File: config.mk
export PLATFORM = asap7
export DESIGN_NAME = native_port_buffer
export DESIGN_NICKNAME = d
export VERILOG_FILES = /design/src/rtl/native_port_buffer_pkg.sv /design/src/rtl/nb_sync_fifo.sv /design/src/rtl/native_port_buffer.sv
export SDC_FILE = /design/constraint.sdc
export NUM_CORES = 2
export LEC_CHECK = 0
export BUFFER_PORTS_ARGS = -buffer_cell BUFx2_ASAP7_75t_R
export CAP_MARGIN = 20
export CORE_MARGIN = 1.5
export CORE_UTILIZATION = 61
export CORNER = BC
export CTS_BUF_LIST = BUFx8_ASAP7_75t_R BUFx16f_ASAP7_75t_R
export CTS_CLUSTER_DIAMETER = 10
export DETAILED_ROUTE_END_ITERATION = 10
export PLACE_DENSITY = 0.9
export RECOVER_POWER = 50
export SLEW_MARGIN = 20
export SYNTH_ARGS = -nofsm -noshare
export SYNTH_HDL_FRONTEND = slang
export SYNTH_SLANG_ARGS = --single-unit
File: constraint.sdc
# times in ps, capacitances in fF
create_clock -name clk -period 310 [get_ports clk]
set_input_delay 15.5 -clock clk [delete_from_list [all_inputs] [get_ports clk]]
set_output_delay 15.5 -clock clk [all_outputs]
set_load 0.5 [all_outputs]
File: src/rtl/native_port_buffer_pkg.sv
// ---------------------------------------------------------------------------
// native_port_buffer_pkg
// Shared types and default widths for the native-port decoupling buffer.
//   cmd_entry_t : one queued command {we, addr}
//   wd_entry_t  : one queued write-data beat {data, be}
// The struct types are sized at the default widths. The top keeps its FIFO
// entries as flat vectors so that it can still be re-parameterised.
// ---------------------------------------------------------------------------
package native_port_buffer_pkg;

  localparam int ADDR_W_DEF    = 24;
  localparam int DATA_W_DEF    = 256;
  localparam int BE_W_DEF      = DATA_W_DEF / 8;
  localparam int CMD_DEPTH_DEF = 4;
  localparam int WD_DEPTH_DEF  = 4;
  localparam int RD_DEPTH_DEF  = 8;

  typedef struct packed {
    logic                  we;
    logic [ADDR_W_DEF-1:0] addr;
  } cmd_entry_t;

  typedef struct packed {
    logic [DATA_W_DEF-1:0] data;
    logic [BE_W_DEF-1:0]   be;
  } wd_entry_t;

endpackage

File: src/rtl/nb_sync_fifo.sv
// ---------------------------------------------------------------------------
// nb_sync_fifo
// Single-clock FIFO with registered occupancy count.
// The full and empty flags come from the registered count. A push while full
// is dropped, even when a pop happens in the same cycle. A pop while empty is
// ignored. The head entry is always visible on pop_data.
// Ports:
//   clk, rst            : clock, synchronous active-low reset
//   push, push_data     : write request and entry
//   pop                 : consume the head entry
//   pop_data            : head entry (valid when !empty)
//   full, empty, count  : occupancy status (registered)
// ---------------------------------------------------------------------------
module nb_sync_fifo #(
  parameter  int WIDTH = 8,
  parameter  int DEPTH = 4,
  localparam int AW    = $clog2(DEPTH),
  localparam int CW    = AW + 1
) (
  input  logic             clk,
  input  logic             rst,
  input  logic             push,
  input  logic [WIDTH-1:0] push_data,
  input  logic             pop,
  output logic [WIDTH-1:0] pop_data,
  output logic             full,
  output logic             empty,
  output logic [CW-1:0]    count
);

  logic [WIDTH-1:0] mem [DEPTH];
  logic [AW-1:0]    wr_ptr;
  logic [AW-1:0]    rd_ptr;
  logic             do_push;
  logic             do_pop;

  assign full     = (count == CW'(DEPTH));
  assign empty    = (count == '0);
  assign do_push  = push && !full;
  assign do_pop   = pop && !empty;
  assign pop_data = mem[rd_ptr];

  // NOTE: sequential state uses non-blocking assignments so every flop
  // samples the pre-edge values, independent of block ordering.
  always_ff @(posedge clk) begin
    if (!rst) begin
      wr_ptr <= '0;
      rd_ptr <= '0;
      count  <= '0;
    end else begin
      if (do_push) wr_ptr <= wr_ptr + AW'(1);
      if (do_pop)  rd_ptr <= rd_ptr + AW'(1);
      case ({do_push, do_pop})
        2'b10:   count <= count + CW'(1);
        2'b01:   count <= count - CW'(1);
        default: count <= count;
      endcase
    end
  end

  // NOTE: the storage array is deliberately not reset; the pointers and count
  // define which entries are meaningful, and a reset would block RAM mapping.
  always_ff @(posedge clk) begin
    if (do_push) mem[wr_ptr] <= push_data;
  end

endmodule

File: src/rtl/native_port_buffer.sv
// ---------------------------------------------------------------------------
// native_port_buffer
// Decoupling buffer between a user master and one native crossbar port.
// - Commands and write data are queued independently.
// - A write command issues only after its data beat is already buffered, so
//   the crossbar never waits on native_wdata_ready.
// - Read issue is limited by credits, so returning read data always has room
//   in the read FIFO.
// Optional feature: define NATIVE_PORT_BUFFER_PERF_EN to add the 32-bit
// wrapping counters perf_rd_cmds, perf_wr_cmds and perf_stall_cycles.
// Ports:
//   clk, rst                 : clock, synchronous active-low reset
//   usr_cmd_*                : user command stream {we, addr}
//   usr_wdata_*              : user write-data stream {data, be}
//   usr_rdata_*              : read data returned to the user
//   native_cmd_*             : command stream to the crossbar
//   native_wdata_*           : write data to the crossbar
//   native_rdata_*           : read data from the crossbar (always accepted)
//   rd_outstanding           : reads issued but not yet popped by the user
//   err_rd_overflow          : sticky flag, read data arrived with FIFO full
// ---------------------------------------------------------------------------
module native_port_buffer
  import native_port_buffer_pkg::*;
#(
  parameter  int ADDR_W    = ADDR_W_DEF,
  parameter  int DATA_W    = DATA_W_DEF,
  parameter  int CMD_DEPTH = CMD_DEPTH_DEF,
  parameter  int WD_DEPTH  = WD_DEPTH_DEF,
  parameter  int RD_DEPTH  = RD_DEPTH_DEF,
  localparam int BE_W      = DATA_W / 8,
  localparam int RD_CW     = $clog2(RD_DEPTH) + 1
) (
  input  logic              clk,
  input  logic              rst,
  input  logic              usr_cmd_valid,
  output logic              usr_cmd_ready,
  input  logic              usr_cmd_we,
  input  logic [ADDR_W-1:0] usr_cmd_addr,
  input  logic              usr_wdata_valid,
  output logic              usr_wdata_ready,
  input  logic [DATA_W-1:0] usr_wdata_data,
  input  logic [BE_W-1:0]   usr_wdata_be,
  output logic              usr_rdata_valid,
  input  logic              usr_rdata_ready,
  output logic [DATA_W-1:0] usr_rdata_data,
  output logic              native_cmd_valid,
  input  logic              native_cmd_ready,
  output logic              native_cmd_first,
  output logic              native_cmd_last,
  output logic              native_cmd_payload_mw,
  output logic              native_cmd_payload_we,
  output logic [ADDR_W-1:0] native_cmd_payload_addr,
  output logic              native_wdata_valid,
  input  logic              native_wdata_ready,
  output logic              native_wdata_first,
  output logic              native_wdata_last,
  output logic [DATA_W-1:0] native_wdata_payload_data,
  output logic [BE_W-1:0]   native_wdata_payload_we,
  input  logic              native_rdata_valid,
  output logic              native_rdata_ready,
  input  logic              native_rdata_first,
  input  logic              native_rdata_last,
  input  logic [DATA_W-1:0] native_rdata_payload_data,
  output logic [RD_CW-1:0]  rd_outstanding,
`ifdef NATIVE_PORT_BUFFER_PERF_EN
  output logic [31:0]       perf_rd_cmds,
  output logic [31:0]       perf_wr_cmds,
  output logic [31:0]       perf_stall_cycles,
`endif
  output logic              err_rd_overflow
);

  localparam int CMD_CW = $clog2(CMD_DEPTH) + 1;
  localparam int WD_CW  = $clog2(WD_DEPTH) + 1;
  localparam int CMD_W  = ADDR_W + 1;
  localparam int WD_W   = DATA_W + BE_W;

  // FIFO status and heads
  logic              cmd_full, cmd_empty;
  logic [CMD_CW-1:0] cmd_count;
  logic [CMD_W-1:0]  cmd_head;
  logic              wd_full, wd_empty;
  logic [WD_CW-1:0]  wd_count;
  logic [WD_W-1:0]   wd_head;
  logic              rd_full, rd_empty;
  logic [RD_CW-1:0]  rd_count;

  // Issue bookkeeping
  logic [WD_CW-1:0]  wr_owed;    // write commands issued whose beat is not yet sent
  logic [RD_CW-1:0]  rd_credit;  // free read-FIFO slots not yet promised to a read
  logic              head_we;
  logic              cmd_fire, wr_fire, rd_fire, wd_fire, pop_fire;

  // Constant framing: every transfer is a single beat, never masked-write.
  assign native_cmd_first      = 1'b1;
  assign native_cmd_last       = 1'b1;
  assign native_cmd_payload_mw = 1'b0;
  assign native_wdata_first    = 1'b1;
  assign native_wdata_last     = 1'b1;
  assign native_rdata_ready    = 1'b1;

  // User-side ready depends only on registered occupancy.
  assign usr_cmd_ready   = !cmd_full;
  assign usr_wdata_ready = !wd_full;
  assign usr_rdata_valid = !rd_empty;

  nb_sync_fifo #(.WIDTH(CMD_W), .DEPTH(CMD_DEPTH)) u_cmd_fifo (
    .clk       (clk),
    .rst       (rst),
    .push      (usr_cmd_valid && usr_cmd_ready),
    .push_data ({usr_cmd_we, usr_cmd_addr}),
    .pop       (cmd_fire),
    .pop_data  (cmd_head),
    .full      (cmd_full),
    .empty     (cmd_empty),
    .count     (cmd_count)
  );

  nb_sync_fifo #(.WIDTH(WD_W), .DEPTH(WD_DEPTH)) u_wd_fifo (
    .clk       (clk),
    .rst       (rst),
    .push      (usr_wdata_valid && usr_wdata_ready),
    .push_data ({usr_wdata_data, usr_wdata_be}),
    .pop       (wd_fire),
    .pop_data  (wd_head),
    .full      (wd_full),
    .empty     (wd_empty),
    .count     (wd_count)
  );

  // Read data is pushed unconditionally; the credit scheme keeps it from
  // ever arriving while full unless the crossbar misbehaves.
  nb_sync_fifo #(.WIDTH(DATA_W), .DEPTH(RD_DEPTH)) u_rd_fifo (
    .clk       (clk),
    .rst       (rst),
    .push      (native_rdata_valid),
    .push_data (native_rdata_payload_data),
    .pop       (pop_fire),
    .pop_data  (usr_rdata_data),
    .full      (rd_full),
    .empty     (rd_empty),
    .count     (rd_count)
  );

  assign head_we                   = cmd_head[ADDR_W];
  assign native_cmd_payload_we     = head_we;
  assign native_cmd_payload_addr   = cmd_head[ADDR_W-1:0];
  assign native_wdata_payload_data = wd_head[WD_W-1:BE_W];
  assign native_wdata_payload_we   = wd_head[BE_W-1:0];

  // A write may issue only when a buffered beat exists that is not already
  // owed to an earlier write. A read needs a free credit. A blocked head
  // stalls everything behind it, which keeps issue strictly in order.
  // NOTE: always_comb assigns a default first so no path leaves the output
  // unassigned, which would otherwise infer a latch.
  always_comb begin
    native_cmd_valid = 1'b0;
    if (!cmd_empty) begin
      native_cmd_valid = head_we ? (wd_count > wr_owed) : (rd_credit != '0);
    end
  end

  // wd FIFO holds at least wr_owed beats, so this never presents a bubble.
  assign native_wdata_valid = (wr_owed != '0);

  assign cmd_fire = native_cmd_valid && native_cmd_ready;
  assign wr_fire  = cmd_fire && head_we;
  assign rd_fire  = cmd_fire && !head_we;
  assign wd_fire  = native_wdata_valid && native_wdata_ready;
  assign pop_fire = usr_rdata_valid && usr_rdata_ready;

  always_ff @(posedge clk) begin
    if (!rst) begin
      wr_owed <= '0;
    end else begin
      case ({wr_fire, wd_fire})
        2'b10:   wr_owed <= wr_owed + WD_CW'(1);
        2'b01:   wr_owed <= wr_owed - WD_CW'(1);
        default: wr_owed <= wr_owed;
      endcase
    end
  end

  always_ff @(posedge clk) begin
    if (!rst) begin
      rd_credit <= RD_CW'(RD_DEPTH);
    end else begin
      case ({rd_fire, pop_fire})
        2'b10:   rd_credit <= rd_credit - RD_CW'(1);
        2'b01:   rd_credit <= rd_credit + RD_CW'(1);
        default: rd_credit <= rd_credit;
      endcase
    end
  end

  assign rd_outstanding = RD_CW'(RD_DEPTH) - rd_credit;

  always_ff @(posedge clk) begin
    if (!rst) begin
      err_rd_overflow <= 1'b0;
    end else if (native_rdata_valid && rd_full) begin
      err_rd_overflow <= 1'b1;
    end
  end

`ifdef NATIVE_PORT_BUFFER_PERF_EN
  always_ff @(posedge clk) begin
    if (!rst) begin
      perf_rd_cmds      <= '0;
      perf_wr_cmds      <= '0;
      perf_stall_cycles <= '0;
    end else begin
      if (rd_fire) perf_rd_cmds <= perf_rd_cmds + 32'd1;
      if (wr_fire) perf_wr_cmds <= perf_wr_cmds + 32'd1;
      if (!cmd_empty && !native_cmd_valid) perf_stall_cycles <= perf_stall_cycles + 32'd1;
    end
  end
`endif

  // Framing inputs carry no information for single-beat transfers.
  logic unused_ok;
  assign unused_ok = &{1'b0, native_rdata_first, native_rdata_last,
                       cmd_count, rd_count, wd_empty};

endmodule

==> impl_metrics.yaml <==
run_status:
  status: "finished with violations"
  violations: "negative setup slack"
drt:
  wl_mm: 81.8
  drc_errors: 0
  vias: 204477
  first_pass_iters: 8
  drt_iter0_markers: 6868
  viasPerCell: 8.72
  post_drt_wl_per_cell_um: 3.49
  ant_nets: 0
yosys:
  synth_cell_types: 41
  synth_area_per_cell_um2: 0.127
  synth.most_common_cell: "AO21x1"
  synth_top_area_share_pct: 44.3
  synth-simple-area-share_pct: 21.2
  synth_comb_area_leader: "compound AO/OA/AOI/OAI gates"
  synth_common_cells: "4,085 x AO21x1, 3,340 x NOR2x1, 3,339 x DFFHQNx1"
  synth-main-ff-cell: "DFFHQNx1"
  seq_area_frac_synth_pct: 44.3
  synth-compound-area-share_pct: 25.3
  synthAdderAreaFrac_pct: 0.0186
  async_flop_share_pct: 0
  synth.area.top_cells: "DFFHQNx1 44%, AO21x1 16%, NOR2x1 13%"
  netlist_instances: 17253
  synth-seq-cells: 3339
  synth_area_um2: 2200
  yosysTopAreaCell: "DFFHQNx1"
  synth_warnings: 1
  synthXorXnorAreaFrac_pct: 0.124
timing:
  fin_skew_ps: 20.8
  drv_slew: 0
  fmax_mhz: 2410
  setup_tns_ps: -72637
  rsz0062_at_grt: "true"
  hold_viol_final: 0
  fin_crit_sh_pct: 134
  worstMarginPinSlew_ps: 269
  slew_headroom_pct: 15.8
  setup_viol: 2839
  fin_crit_ps: 415
  fin_ws_ps: -105
clock_network:
  clk_pin_slew_worst_paths_ps: 15
  clockBufferDepth: 4
  insertion_delay_ps: 105
  h-tree-depth: 4
  cts_sinks: 3339
  numCtsBuffers: 174
  cts_tree: "built"
  clockRootBuffer: "BUFx16f"
final_layout:
  syn_to_final_growth_pct: 22.0
  final_area_um2: 2680
  fill_cells: 10054
  final_cells: 23460
  multi_input_area_um2: 1030
  nNetsFinal: 23238
  diodes: 0
  seq_area_um2: 974
  drive_above_1_share_pct: 39.1
place:
  post-dp-hpwl_mm: 34.5
  dp_cells: 18364
  routabilityCongestion: 0.594
  placed_area_um2: 2240
  port-buffer-count: 1155
floorplanning:
  die_w_um: 63.0
  die_area_um2: 3970
  initial_core_util_pct: 61.4
  die_h_um: 63.0
  io_pins: 1164
  core_area_um2: 3580
  row_count: 221
hold_path:
  hold_depth: 7
  hp-class: "input pin to register"
  min-delay-start: "native_rdata_payload_data[212]"
global_routing:
  grt_max_degree: 103
  gr-total-overflow: 0
  track_usage_pct: 20.7
  grt_pass1_vias: 171551
  grt_pass1_wl_mm: 103
critical_path:
  cp-end-kind: "output pin"
  critical_path_peak_fanout: 43
  path_class: "register to output pin"
  timing.rr.start: "u_wd_fifo.count[0]$_SDFFE_PN0P_"
  arrival_ps: 399
  cp.required_ps: 295
  rr_worst_depth: 9
  startpoint_type: "register"
power:
  powerDensity_nw_per_um2: 25800
  leakage_nw: 1730
  ir_worst_vdd_uv: 13000
run:
  maxCapViolCount: 0
-- timing repair --
| item | CTS | global route |
|---|---|---|
| hold buffers | 3744 | 928 |
| resized for setup | 184 | 195 |
| setup buffers | 21 | 29 |
| setup endpoints to repair | 570 | 673 |
| cloned | 17 | 44 |
| pin swaps | 45 | 78 |
| endpoints found under the hold margin | 3339 | 1212 |
-- state kept, by name, indices dropped and copies added, names as in the netlist, named ones only --
signal             cells
u_cmd_fifo.mem       100
u_wd_fifo.wr_ptr       2
u_rd_fifo.count        4
u_cmd_fifo.count       3
u_cmd_fifo.wr_ptr      2
u_rd_fifo.mem       2048
u_rd_fifo.wr_ptr       3
rd_credit              4
wr_owed                3
u_rd_fifo.rd_ptr       3
u_wd_fifo.count        3
err_rd_overflow        1
u_wd_fifo.mem       1152
u_cmd_fifo.rd_ptr      2
u_wd_fifo.rd_ptr       2
-- where the power goes --
| part | switching (mW) | internal [mW] |
|---|---|---|
| Clock | 6.44 | 6.03 |
| Combinational | 11.7 | 14.8 |
| Sequential | 4.90 | 25.4 |
| Total | 23.0 | 46.2 |
-- placed cells by master (no fill, tap or decap), types with 5 or more instances in the layout --
cell type / synthesis / routed
INVx2: 1 / 28
OAI21x1: 286 / 286
DFFHQNx1: 3339 / 3332
TIEHIx1: 1 / 5
NAND2x2: 1 / 6
INVx3: 0 / 27
AND2x2: 277 / 280
OR2x2: 289 / 289
NAND2x1: 1098 / 1093
AOI211x1: 5 / 5
BUFx3: 260 / 336
OA211x2: 1086 / 1086
AND3x1: 35 / 25
OR3x1: 267 / 267
XOR2x2: 5 / 5
AO21x1: 4085 / 4085
NOR2x1: 3340 / 3340
AND3x2: 0 / 8
OA21x2: 269 / 269
BUFx6f: 112 / 214
AO21x2: 80 / 80
XNOR2x2: 12 / 12
BUFx12f: 134 / 86
BUFx4: 0 / 6
BUFx4f: 59 / 37
BUFx8: 0 / 26
BUFx16f: 0 / 197
DFFHQNx3: 0 / 5
BUFx24: 0 / 11
BUFx2: 781 / 5859
INVx1: 1399 / 1421
-- through the flow --
stage | setup slack [ps] | hold WS (ps) | utilization, % | total power [mW]
2_1_floorplan | 55.0 | 19.1 | - | 47.6
3_3_place_gp | 8.79 | 34.6 | 62.6 | 51.1
3_5_place_dp | 5.10 | 34.7 | 62.6 | 51.5
4_1_cts | -59.0 | -79.8 | 72.7 | 65.3
5_1_grt | -86.4 | -2.25 | 74.9 | 70.0
6_report | -105 | 5.09 | 74.9 | 69.3
-- cells by family (layout without fill, tap and decap cells) --
group,after synthesis,in the layout
buffers and inverters,2746,8284
flip-flops,3339,3339
adder cells (fa/ha/maj),2,2
other,2,6
XOR/XNOR,17,17
AO/OA/AOI/OAI,5823,5823
AND/OR/NAND/NOR,5324,5324
-- worst paths after layout --
path                                                   endpoint  slack, ps
worst max-delay path              native_wdata_payload_data[16]       -105
worst min-delay path            u_rd_fifo.mem[5][212]$_DFFE_PP_          5
worst max register to register  u_wd_fifo.mem[2][172]$_DFFE_PP_        -70
worst min register to register   u_rd_fifo.mem[7][28]$_DFFE_PP_         45
-- layer usage --
metal  share of wire (%)  routed length (µm)  GRT usage (%)
M2                    23               18600           38.9
M3                    47               38800           42.2
M4                    18               14400           7.67
M5                    12                9510           13.0
M6                  0.52                 429          0.191
M7                  0.13                 107         0.0263
-- layout make-up --
type,instances,area share [%]
clock buffers,210,2.38
clock inverters,104,0.457
inverters,1400,2.30
multi-input cells,11166,38.3
flip-flops and latches,3339,36.3
well taps,665,0.723
tie cells,6,0.00978
repair buffers,6570,19.6
-- worst max-delay path: stages, from the launching register on --
cell	delay (ps)
DFFHQNx3	53
BUFx3	21
BUFx12f	16
BUFx10	51
NAND2x1	25
OA211x2	25
AO21x1	15
BUFx2	15
No activity file was read; power rests on OpenSTA's default activity.
